$ cat src/rtl/matrix_mul_pkg.sv
// Shared types and helpers for the matrix-multiply engine.
// State encoding, header layout, saturation and address helpers.
package matrix_mul_pkg;

  typedef enum logic [3:0] {
    IDLE,
    H0,
    H1,
    H2,
    H3,
    CHK,
    RDC,
    RDC2,
    LDA,
    LDB,
    MAC,
    WR,
    DONE
  } state_e;

  localparam logic [15:0] HDR_M_OFF = 16'h0000;
  localparam logic [15:0] HDR_K_OFF = 16'h0004;
  localparam logic [15:0] HDR_N_OFF = 16'h0008;

  localparam logic signed [63:0] S32_MAX =
    64'sh0000_0000_7FFF_FFFF;
  localparam logic signed [63:0] S32_MIN =
    64'shFFFF_FFFF_8000_0000;

  function automatic logic [31:0] sat32(
    input logic signed [63:0] v
  );
    logic [31:0] r;
    if (v > S32_MAX) begin
      r = 32'h7FFF_FFFF;
    end else if (v < S32_MIN) begin
      r = 32'h8000_0000;
    end else begin
      r = v[31:0];
    end
    return r;
  endfunction

  // Row-major word address; index math wraps at 16 bits.
  function automatic logic [15:0] elem_addr(
    input logic [15:0] base,
    input logic [15:0] row,
    input logic [15:0] stride,
    input logic [15:0] col
  );
    logic [15:0] idx;
    idx = row * stride + col;
    return base + {idx[13:0], 2'b00};
  endfunction

  function automatic logic dim_ok(
    input logic [15:0] d,
    input logic [15:0] dmax
  );
    return (d != 16'd0) && (d <= dmax);
  endfunction

endpackage

$ cat src/rtl/matrix_mul_engine_if.sv
// Host control plus single-port SRAM bus of the engine.
// master = engine side, slave = host/memory side.
interface matrix_mul_engine_if;
  logic        RUN;
  logic        ACC_MODE;
  logic [31:0] RDATA;
  logic [15:0] ADDR;
  logic        WEN;
  logic [31:0] WDATA;
  logic        INT;
  logic        ERR;
  logic        BUSY;

  modport master (
    input  RUN,
    input  ACC_MODE,
    input  RDATA,
    output ADDR,
    output WEN,
    output WDATA,
    output INT,
    output ERR,
    output BUSY
  );

  modport slave (
    output RUN,
    output ACC_MODE,
    output RDATA,
    input  ADDR,
    input  WEN,
    input  WDATA,
    input  INT,
    input  ERR,
    input  BUSY
  );
endinterface

$ cat src/rtl/mac_unit.sv
// Multiply-accumulate datapath: operand extension, wide accumulator,
// and saturating/truncating 32-bit result of acc + a*b.
module mac_unit
  import matrix_mul_pkg::*;
#(
  parameter int DATA_W = 16,
  parameter int SIGNED = 1,
  parameter int ACC_W  = 38,
  parameter int SAT_EN = 1
) (
  input  logic              clk,
  input  logic              rst,
  input  logic              clr_i,
  input  logic              load_i,
  input  logic [31:0]       load_val_i,
  input  logic              mac_i,
  input  logic [DATA_W-1:0] a_i,
  input  logic [DATA_W-1:0] b_i,
  output logic [31:0]       res_o
);
  localparam int PW = 2 * DATA_W + 2;

  logic                     ext_a;
  logic                     ext_b;
  logic signed [DATA_W:0]   a_x;
  logic signed [DATA_W:0]   b_x;
  logic signed [PW-1:0]     prod;
  logic signed [ACC_W-1:0]  acc_q;
  logic signed [ACC_W-1:0]  sum_d;
  logic signed [63:0]       sum64;

  // One extra bit keeps unsigned operands positive in a signed multiply.
  assign ext_a = (SIGNED != 0) && a_i[DATA_W-1];
  assign ext_b = (SIGNED != 0) && b_i[DATA_W-1];
  assign a_x   = {ext_a, a_i};
  assign b_x   = {ext_b, b_i};
  assign prod  = PW'(a_x) * PW'(b_x);
  assign sum_d = acc_q + ACC_W'(prod);
  assign sum64 = 64'(sum_d);

  always_ff @(posedge clk) begin
    if (!rst) begin
      acc_q <= '0;
    end else if (clr_i) begin
      acc_q <= '0;
    end else if (load_i) begin
      acc_q <= ACC_W'($signed(load_val_i));
    end else if (mac_i) begin
      acc_q <= sum_d;
    end
  end

  assign res_o = (SAT_EN != 0) ? sat32(sum64)
                               : sum_d[31:0];

endmodule

$ cat src/rtl/matrix_mul_engine.sv
// Memory-mapped C = A x B (or C += A x B) engine with fixed timing.
// FSM and address generation; arithmetic lives in mac_unit.
module matrix_mul_engine
  import matrix_mul_pkg::*;
#(
  parameter int          DATA_W   = 16,
  parameter int          SIGNED   = 1,
  parameter int          MAX_DIM  = 64,
  parameter int          SAT_EN   = 1,
  parameter logic [15:0] HDR_BASE = 16'h0000,
  parameter logic [15:0] A_BASE   = 16'h1000,
  parameter logic [15:0] B_BASE   = 16'h6000,
  parameter logic [15:0] C_BASE   = 16'hA000
) (
  input logic                 clk,
  input logic                 rst,
  matrix_mul_engine_if.master bus
);
  localparam int ACC_W = 2 * DATA_W + $clog2(MAX_DIM);
  localparam logic [15:0] DIM_MAX = 16'(MAX_DIM);

  state_e            state_q;
  logic              run_q;
  logic              acc_mode_q;
  logic              big_q;
  logic [15:0]       md_q;
  logic [15:0]       kd_q;
  logic [15:0]       nd_q;
  logic [15:0]       i_q;
  logic [15:0]       j_q;
  logic [15:0]       k_q;
  logic [DATA_W-1:0] a_q;
  logic [15:0]       addr_q;
  logic              wen_q;
  logic [31:0]       wdata_q;
  logic              int_q;
  logic              err_q;
  logic              busy_q;

  logic              k_last;
  logic              j_last;
  logic              i_last;
  logic [15:0]       i_d;
  logic [15:0]       j_d;
  logic              dims_ok;
  logic [31:0]       mac_res;

  always_comb begin
    k_last  = (k_q == kd_q - 16'd1);
    j_last  = (j_q == nd_q - 16'd1);
    i_last  = (i_q == md_q - 16'd1);
    j_d     = j_last ? 16'd0 : j_q + 16'd1;
    i_d     = j_last ? i_q + 16'd1 : i_q;
    dims_ok = !big_q
           && dim_ok(md_q, DIM_MAX)
           && dim_ok(kd_q, DIM_MAX)
           && dim_ok(nd_q, DIM_MAX);
  end

  mac_unit #(
    .DATA_W (DATA_W),
    .SIGNED (SIGNED),
    .ACC_W  (ACC_W),
    .SAT_EN (SAT_EN)
  ) u_mac (
    .clk        (clk),
    .rst        (rst),
    .clr_i      (state_q == CHK || state_q == WR),
    .load_i     (state_q == RDC2),
    .load_val_i (bus.RDATA),
    .mac_i      (state_q == MAC),
    .a_i        (a_q),
    .b_i        (bus.RDATA[DATA_W-1:0]),
    .res_o      (mac_res)
  );

  // Outputs are registered: each branch sets what the next state shows.
  always_ff @(posedge clk) begin
    if (!rst) begin
      state_q    <= IDLE;
      run_q      <= 1'b0;
      acc_mode_q <= 1'b0;
      big_q      <= 1'b0;
      md_q       <= '0;
      kd_q       <= '0;
      nd_q       <= '0;
      i_q        <= '0;
      j_q        <= '0;
      k_q        <= '0;
      a_q        <= '0;
      addr_q     <= '0;
      wen_q      <= 1'b0;
      wdata_q    <= '0;
      int_q      <= 1'b0;
      err_q      <= 1'b0;
      busy_q     <= 1'b0;
    end else begin
      run_q   <= bus.RUN;
      wen_q   <= 1'b0;
      wdata_q <= '0;
      unique case (state_q)
        IDLE: begin
          if (bus.RUN && !run_q) begin
            acc_mode_q <= bus.ACC_MODE;
            addr_q     <= HDR_BASE + HDR_M_OFF;
            busy_q     <= 1'b1;
            state_q    <= H0;
          end
        end
        H0: begin
          addr_q  <= HDR_BASE + HDR_K_OFF;
          state_q <= H1;
        end
        H1: begin
          md_q    <= bus.RDATA[15:0];
          big_q   <= |bus.RDATA[31:16];
          addr_q  <= HDR_BASE + HDR_N_OFF;
          state_q <= H2;
        end
        H2: begin
          kd_q    <= bus.RDATA[15:0];
          big_q   <= big_q | (|bus.RDATA[31:16]);
          state_q <= H3;
        end
        H3: begin
          nd_q    <= bus.RDATA[15:0];
          big_q   <= big_q | (|bus.RDATA[31:16]);
          state_q <= CHK;
        end
        CHK: begin
          i_q <= '0;
          j_q <= '0;
          k_q <= '0;
          if (!dims_ok) begin
            int_q   <= 1'b1;
            err_q   <= 1'b1;
            busy_q  <= 1'b0;
            state_q <= DONE;
          end else if (acc_mode_q) begin
            addr_q  <= C_BASE;
            state_q <= RDC;
          end else begin
            addr_q  <= A_BASE;
            state_q <= LDA;
          end
        end
        RDC: state_q <= RDC2;
        RDC2: begin
          addr_q  <= elem_addr(A_BASE, i_q, kd_q, 16'd0);
          state_q <= LDA;
        end
        LDA: begin
          addr_q  <= elem_addr(B_BASE, k_q, nd_q, j_q);
          state_q <= LDB;
        end
        LDB: begin
          a_q     <= bus.RDATA[DATA_W-1:0];
          state_q <= MAC;
        end
        MAC: begin
          if (k_last) begin
            wen_q   <= 1'b1;
            wdata_q <= mac_res;
            addr_q  <= elem_addr(C_BASE, i_q, nd_q, j_q);
            state_q <= WR;
          end else begin
            k_q     <= k_q + 16'd1;
            addr_q  <= elem_addr(A_BASE, i_q, kd_q,
                                 k_q + 16'd1);
            state_q <= LDA;
          end
        end
        WR: begin
          k_q <= '0;
          i_q <= i_d;
          j_q <= j_d;
          if (i_last && j_last) begin
            int_q   <= 1'b1;
            busy_q  <= 1'b0;
            state_q <= DONE;
          end else if (acc_mode_q) begin
            addr_q  <= elem_addr(C_BASE, i_d, nd_q, j_d);
            state_q <= RDC;
          end else begin
            addr_q  <= elem_addr(A_BASE, i_d, kd_q, 16'd0);
            state_q <= LDA;
          end
        end
        DONE: begin
          if (!bus.RUN) begin
            int_q   <= 1'b0;
            err_q   <= 1'b0;
            state_q <= IDLE;
          end
        end
        default: state_q <= IDLE;
      endcase
    end
  end

  assign bus.ADDR  = addr_q;
  assign bus.WEN   = wen_q;
  assign bus.WDATA = wdata_q;
  assign bus.INT   = int_q;
  assign bus.ERR   = err_q;
  assign bus.BUSY  = busy_q;

endmodule
$ cat src/flat_wrapper.sv
// flat-port wrapper written by rule: the top's interface ports become plain ports
module matrix_mul_engine_flat import matrix_mul_pkg::*;
#(
  parameter int          DATA_W   = 16,
  parameter int          SIGNED   = 1,
  parameter int          MAX_DIM  = 64,
  parameter int          SAT_EN   = 1,
  parameter logic [15:0] HDR_BASE = 16'h0000,
  parameter logic [15:0] A_BASE   = 16'h1000,
  parameter logic [15:0] B_BASE   = 16'h6000,
  parameter logic [15:0] C_BASE   = 16'hA000
)
  (clk, rst, bus_RUN, bus_ACC_MODE, bus_RDATA, bus_ADDR, bus_WEN, bus_WDATA, bus_INT, bus_ERR, bus_BUSY);
  matrix_mul_engine_if bus_i ();
  input logic clk;
  input logic rst;
  input wire logic [$bits(bus_i.RUN)-1:0] bus_RUN;
  input wire logic [$bits(bus_i.ACC_MODE)-1:0] bus_ACC_MODE;
  input wire logic [$bits(bus_i.RDATA)-1:0] bus_RDATA;
  output wire logic [$bits(bus_i.ADDR)-1:0] bus_ADDR;
  output wire logic [$bits(bus_i.WEN)-1:0] bus_WEN;
  output wire logic [$bits(bus_i.WDATA)-1:0] bus_WDATA;
  output wire logic [$bits(bus_i.INT)-1:0] bus_INT;
  output wire logic [$bits(bus_i.ERR)-1:0] bus_ERR;
  output wire logic [$bits(bus_i.BUSY)-1:0] bus_BUSY;
  assign bus_i.RUN = bus_RUN;
  assign bus_i.ACC_MODE = bus_ACC_MODE;
  assign bus_i.RDATA = bus_RDATA;
  assign bus_ADDR = bus_i.ADDR;
  assign bus_WEN = bus_i.WEN;
  assign bus_WDATA = bus_i.WDATA;
  assign bus_INT = bus_i.INT;
  assign bus_ERR = bus_i.ERR;
  assign bus_BUSY = bus_i.BUSY;
  matrix_mul_engine #(.DATA_W(DATA_W), .SIGNED(SIGNED), .MAX_DIM(MAX_DIM), .SAT_EN(SAT_EN), .HDR_BASE(HDR_BASE), .A_BASE(A_BASE), .B_BASE(B_BASE), .C_BASE(C_BASE)) u_core (.clk(clk), .rst(rst), .bus(bus_i));
endmodule
$ cat config.mk
export PLATFORM = asap7
export DESIGN_NAME = matrix_mul_engine_flat
export DESIGN_NICKNAME = d
export VERILOG_FILES = /design/src/rtl/matrix_mul_pkg.sv /design/src/rtl/matrix_mul_engine_if.sv /design/src/rtl/mac_unit.sv /design/src/rtl/matrix_mul_engine.sv /design/src/flat_wrapper.sv
export SDC_FILE = /design/constraint.sdc
export NUM_CORES = 2
export LEC_CHECK = 0
export BUFFER_PORTS_ARGS = -buffer_cell BUFx4_ASAP7_75t_R
export CORE_MARGIN = 1
export CORE_UTILIZATION = 67
export CORNER = WC
export DETAILED_ROUTE_END_ITERATION = 6
export GPL_TIMING_DRIVEN = 0
export PLACE_DENSITY_LB_ADDON = 0.15
export SLEW_MARGIN = 20
export SYNTH_ARGS = -nofsm -noshare
export SYNTH_HDL_FRONTEND = slang
export SYNTH_SLANG_ARGS = --single-unit
$ cat constraint.sdc
# times in ps, capacitances in fF
create_clock -name clk -period 3600 [get_ports clk]
set_input_delay 180 -clock clk [delete_from_list [all_inputs] [get_ports clk]]
set_output_delay 180 -clock clk [all_outputs]
set_load 2 [all_outputs]
Word level (Yosys, flattened, before mapping)
Cells that the tools add are included.

storage, ports and cells
  register bits after elaboration = 209
  input port bits = 36
  output and inout port bits = 52
  logic and storage cells = 145

operators by class
  add/sub/neg operators = 17
  multipliers = 6
  magnitude comparators = 5
  eq/ne operators = 22
  multiplexer cells = 35
  bitwise gates (word level) = 4
  reduce and logical (&&, ||, !) cells = 37

operators by type and width
  operator                number
  $mux 16                 9
  $pmux 16 s8             1
  $pmux 16 s2             3
  $mul 16x16->14          5
  $mux 38                 2
  $add 14x14->14          4
  $pmux 4 s13             1
  $add 13x16->16 const A  3
  $add 16x1->16 const B   3
  $eq 16x16->1            3
  $le 16x7->1 const B     3
  $reduce_bool 16->1      3
  $sub 16x1->16 const B   3
  $add 38x32->38          1
  $gt 38x32->1 const B    1
  $lt 38x32->1 const B    1
  $add 16x16->16 const A  2
  $mul 16x16->32          1
  $mux 32                 1
  $mux 31                 1
  $eq 4x4->1 const B      5
  $mux 4                  5
  $add 15x16->16 const A  1
  $eq 4x3->1 const B      4
  23 further kinds        60

Longest topological paths before layout
  depth after elaboration = 9
  mapped depth = 40

Cells and area by module
From an unflattened synthesis, not the netlist that was laid out.

second synthesis, totals
  cell total of the unflattened synthesis = 5400
  area total of the unflattened synthesis = 611.194 um^2

by module, submodules not included
  module             instances  cells each  area an instance (um^2)
  matrix_mul_engine  1          3408        397.057
  mac_unit           1          1992        214.136

Worst setup path before layout
No wires, ideal clock.

  kind = register to register
  start point = register u_core.nd_q[1]
  end point = register u_core.addr_q[15], in the netlist u_core.bus.ADDR[15]
  data arrival time = 1967.9 ps
  data required time = 3569.7 ps
  setup slack = 1601.8 ps
  stages on the path, launching flop included = 39
  buffers on the path = 3
  clock period less this slack = 1998.2 ps
  path through = DFFHQNx1 BUFx2 AND5x2 AND3x1 XNOR2x2 AOI21x1 AND5x1 BUFx3 AND3x1 XNOR2x2 BUFx2 AND2x2 FAx1 AND2x2 AO21x1 AO22x1 AO32x1 XOR2x2 (+3 left out) FAx1 INVx1 FAx1 FAx1 MAJx2 MAJx2 MAJx2 MAJx2 MAJx2 MAJx2 XOR2x2 XNOR2x2 XNOR2x2 XNOR2x2 XNOR2x2 AOI221x1 OA21x2 AOI221x1

between the ends
  cells in the longest elaborated chain, start to end = 9
  elaborated cells on any way between the ends = 27
  classes of those cells = add/sub (8); mul (4); order compare (1); eq/ne (3); mux (6); reduce/logical (5)

ends and longest elaborated chain
  item                    RTL line                  text
  from (decl)             matrix_mul_engine.sv:28   logic [15:0] nd_q;
  from (signal assigned)  matrix_mul_engine.sv:126  nd_q <= bus.RDATA[15:0];
  $sub 16x1->16           matrix_mul_engine.sv:50   j_last = (j_q == nd_q - 16'd1);
  $eq 16x16->1            matrix_mul_engine.sv:50
  $mux 16                 matrix_mul_engine.sv:53   i_d = j_last ? i_q + 16'd1 : i_q;
  $mul 16x16->14          matrix_mul_pkg.sv:52      idx = row * stride + col;
  $add 14x14->14          matrix_mul_pkg.sv:52
  $add 16x16->16          matrix_mul_pkg.sv:53      return base + {idx[13:0], 2'b00};
  $mux 16                 matrix_mul_engine.sv:181  end else if (acc_mode_q) begin
  $mux 16                 matrix_mul_engine.sv:177  if (i_last && j_last) begin
  $pmux 16 s8             matrix_mul_engine.sv:101  unique case (state_q)
  to (signal assigned)    matrix_mul_engine.sv:105  addr_q <= HDR_BASE + HDR_M_OFF;
  to (signal assigned)    matrix_mul_engine.sv:182  addr_q <= elem_addr(C_BASE, i_d, nd_q, j_d);
  to (signal assigned)    matrix_mul_engine.sv:185  addr_q <= elem_addr(A_BASE, i_d, kd_q, 16'd0);
  to (decl)               matrix_mul_engine.sv:33   logic [15:0] addr_q;

Parallel ways exist; a longest one is shown, timed or not. The select of a mux whose other input is x is not followed.
A chain may end at the register's enable or synchronous reset.

Worst setup path in the final report
  start point = register u_core.nd_q[4]
  end point = register u_core.addr_q[15], in the netlist u_core.bus.ADDR[15]

The elaborated chain is that of the path after synthesis.

==> results.md <==
* RR Startpoint: u_core.nd_q[4]
* Die Area at 1013 um^2
* Leak at 9120 nW
* Crit-path max FO at 10
* Port Buffer Count at 78
* GRT overflow at 0
* Maximum clock insertion buffer count at 3
* Fin crit period at 2318 ps
* Period utilization at 0.6440
* Final std cells w/o fill at between 5000 and 6000
* Slowest stage delay, CP at 100 ps
* TritonCTS Sinks at a little over 200
* Inserted Clock Buffers at 15
* Final Hold Viols at 0
* Total wire length at ~17 mm
* Async SR Flop Fraction at 0
* Commonest register cell after synthesis: DFFHQNx1
* Seq/Total Area, Yosys at 0.1013
* Dpl hpwl at roughly 14 mm
* Gates resized, CTS repair at 0
* Area leader, netlist: FAx1
* Routed M4 length at 2.472 mm
* Worst endpoint required time at 3697 ps
* Initial Util at 0.6744
* Routed wire per std cell at 2.964 um
* TNS Setup at 0 ps
* DRC Markers at 0
* Unique masters post-synth at 47
* Synthesized flop and latch total at 207
* # IOs at 88
* Worst Setup Path Type: reg2reg
* CTS tree: built
* Final net count at 6007
* Synth top area share at 0.2072
* Vias per inst at 7.993
* FMAX at 431.3 MHz
* Final setup viols at 0
* Worst slew pin tran at 250.4 ps
* Die Ht at between 30 and 40 um
* Tot GR Track Use at 0.1984
* Postcts setup bufs at 0
* Area Overhead vs Synth at 4.051%
* Clock Pin Slew Worst Setup and Hold Paths at approximately 23 ps
* Fin. max-slew vios at 0
* Num rows at 110
* Via count of the routed design at between 40000 and 50000
* Synth Instances at 5257
* R2R Setup Slk at 1282 ps
* First-pass GRT wire length at 24.27 mm
* Detailed Route Iter0 Violations at 1135
* M2 wire length at 4.515 mm
* Crit path DAT at between 2000 and 2500 ps
* Placed Cells at 5619
* Maximum vdd ir drop at 0.0006505 V
* ANT nets after route at 0
* Syn avg cell area at 0.1134 um^2
* CTS root buffer: BUFx8
* Max transition margin at 0.2174
* Hold Path Class: reg2reg
* Max stage delay cell, worst path: AND5x1
* CP bufs+invs at 11
* DRT Pass-1 Iters at 5
* Family with the most delay on the worst path: adder cells
* Cts hold-fix bufs at 0
* Routability cong. at 0.6973
* Worst hold start: u_core.bus.BUSY
* Ant diodes at 0
* M3 routed WL at 8.579 mm
* Largest net degree at the start of global routing at 23
* Outcome: complete, no violations
* Crit end category: flop
* Power per Cell Area at 862.4 nW/um^2
* Core Util, Final at 0.7017
* Max Cap Viol at 0
* Overall Power at 0.0005348 W
* Top post-synthesis cells by area: FAx1, XNOR2x2, DFFHQNx1
* Synth warnings at 1
* Cell Area, Synth at 596.0 um^2
* Htree depth at 1
* Area of the core at 883.7 um^2
* Worst-Skew Late Latency at 127 ps
* Vias in the first global route at 41034
* Share of post-route cells with drive strength above 1 at 0.4000
* Crit start category: flop
* Unrepaired setup endpoints after global routing: no
* Critical Path Start: u_core.nd_q[4]
* Clock Skew at 17.25 ps
* Fillers at 5003
* Die width at 31.82 um
## report_power, final
part	switching (W)	total [W]	internal (W)	leakage, nW
clock	0.0000224	0.0000497	0.0000271	134
sequential	0.00000667	0.0000730	0.0000658	527
combinational	0.000228	0.000412	0.000176	8460
## cell usage in the layout (no fill, tap or decap), types with 13 or more instances in the layout
master / synthesis / final
OAI21x1: 41 / 41
AO22x1: 39 / 39
OA21x2: 95 / 95
AO21x1: 107 / 107
XNOR2x2: 442 / 442
NOR2x1: 430 / 430
OR5x1: 18 / 18
AND5x1: 16 / 16
INVx1: 1008 / 1007
OR4x1: 36 / 36
DFFHQNx1: 207 / 207
OA211x2: 144 / 144
BUFx4: 0 / 78
NAND2x1: 245 / 245
AO221x1: 39 / 39
BUFx2: 412 / 422
OR3x1: 122 / 122
AOI21x1: 25 / 25
MAJx2: 121 / 121
AND2x2: 379 / 379
AOI22x1: 13 / 13
XOR2x2: 185 / 185
AND4x1: 35 / 35
OR2x2: 204 / 204
AO32x1: 46 / 46
FAx1: 605 / 605
AND3x1: 159 / 159
## stage by stage
step / worst slack [ps] / instance area [um^2] / hold WS, ps
after global placement: 1345 / 612.0 / 87.38
after global routing: 1230 / 620.1 / 94.05
after floorplan: 1602 / 596.0 / 83.10
after CTS: 1315 / 619.7 / 88.17
final: 1282 / 620.1 / 88.88
after detailed placement: 1325 / 612.7 / 87.37
## worst paths after layout
kind / to / cells after the start
setup / recovery: u_core.bus.ADDR[15] / 40
hold / removal: u_core.bus.BUSY / 1
setup reg to reg: u_core.bus.ADDR[15] / 40
hold reg to reg: u_core.bus.BUSY / 1
## final cells by class
| type | instances | area [um^2] | area share |
|---|---|---|---|
| Multi-Input combinational cell | 3618 | 460.3 | 0.7423 |
| Clock buffer | 21 | 5.715 | 0.009217 |
| Inverter | 1010 | 44.25 | 0.07136 |
| Buffer | 421 | 31.00 | 0.04999 |
| Timing Repair Buffer | 91 | 9.098 | 0.01467 |
| Tie cell | 2 | 0.08748 | 0.0001411 |
| Tap cell | 276 | 8.048 | 0.01298 |
| Clock inverter | 5 | 1.225 | 0.001975 |
| Sequential cell | 207 | 60.36 | 0.09734 |
## cells in the mapped netlist, types with 2 or more instances
library cell     n
DFFHQNx1       207
OA211x2        144
OR5x1           18
AO33x2           2
FAx1           605
AO222x2          9
BUFx2          412
OR4x1           36
NAND2x1        245
AO21x1         107
AND2x2         379
OA33x2           2
BUFx6f           3
AND5x1          16
XOR2x2         185
NAND3x1         10
OA21x2          95
AO22x1          39
OA221x2          2
AOI22x1         13
NOR2x1         430
OR3x1          122
AOI211x1         2
AND4x1          35
AO211x2          3
AOI21x1         25
OA31x2           8
BUFx3            6
OAI22x1         12
AOI221x1         4
AO31x2           6
NOR3x1           4
INVx1         1008
XNOR2x2        442
MAJx2          121
OA22x2           5
OAI21x1         41
OR2x2          204
AO221x1         39
AND3x1         159
AO32x1          46
## state kept, by name, indices dropped and copies added, names as in the netlist
name                count
u_core.a_q             16
u_core.bus.ADDR        14
u_core.bus.INT          1
u_core.k_q             16
u_core.md_q            16
u_core.u_mac.acc_q     38
u_core.big_q            1
u_core.state_q          4
u_core.bus.WDATA       32
u_core.acc_mode_q       1
u_core.bus.WEN          1
u_core.bus.BUSY         1
u_core.j_q             16
u_core.i_q             16
u_core.bus.ERR          1
u_core.nd_q            16
u_core.kd_q            16
u_core.run_q            1
## cell families (layout without fill, tap and decap cells)
group / count (synthesis) / in the layout / synth area share
AND/OR/NAND/NOR: 1659 / 1659 / 0.2490
buffers and inverters: 1431 / 1548 / 0.1262
adder cells (fa/ha/maj): 726 / 726 / 0.2339
XOR/XNOR: 628 / 628 / 0.1690
AO/OA/AOI/OAI: 605 / 605 / 0.1205
flip-flops: 207 / 207 / 0.1013
other: 1 / 2 / 0.00007339
## metal layers
metal  up-vias  share of wire  track usage
M1       15087              -            -
M2       25354           0.27       0.3967
M3        4114           0.51       0.4293
M4         602           0.15      0.05787
M5          10          0.069      0.08284
M6           0         0.0013     0.002217
M7           -              0            0
Note: power is estimated with default switching activity, not from simulation.
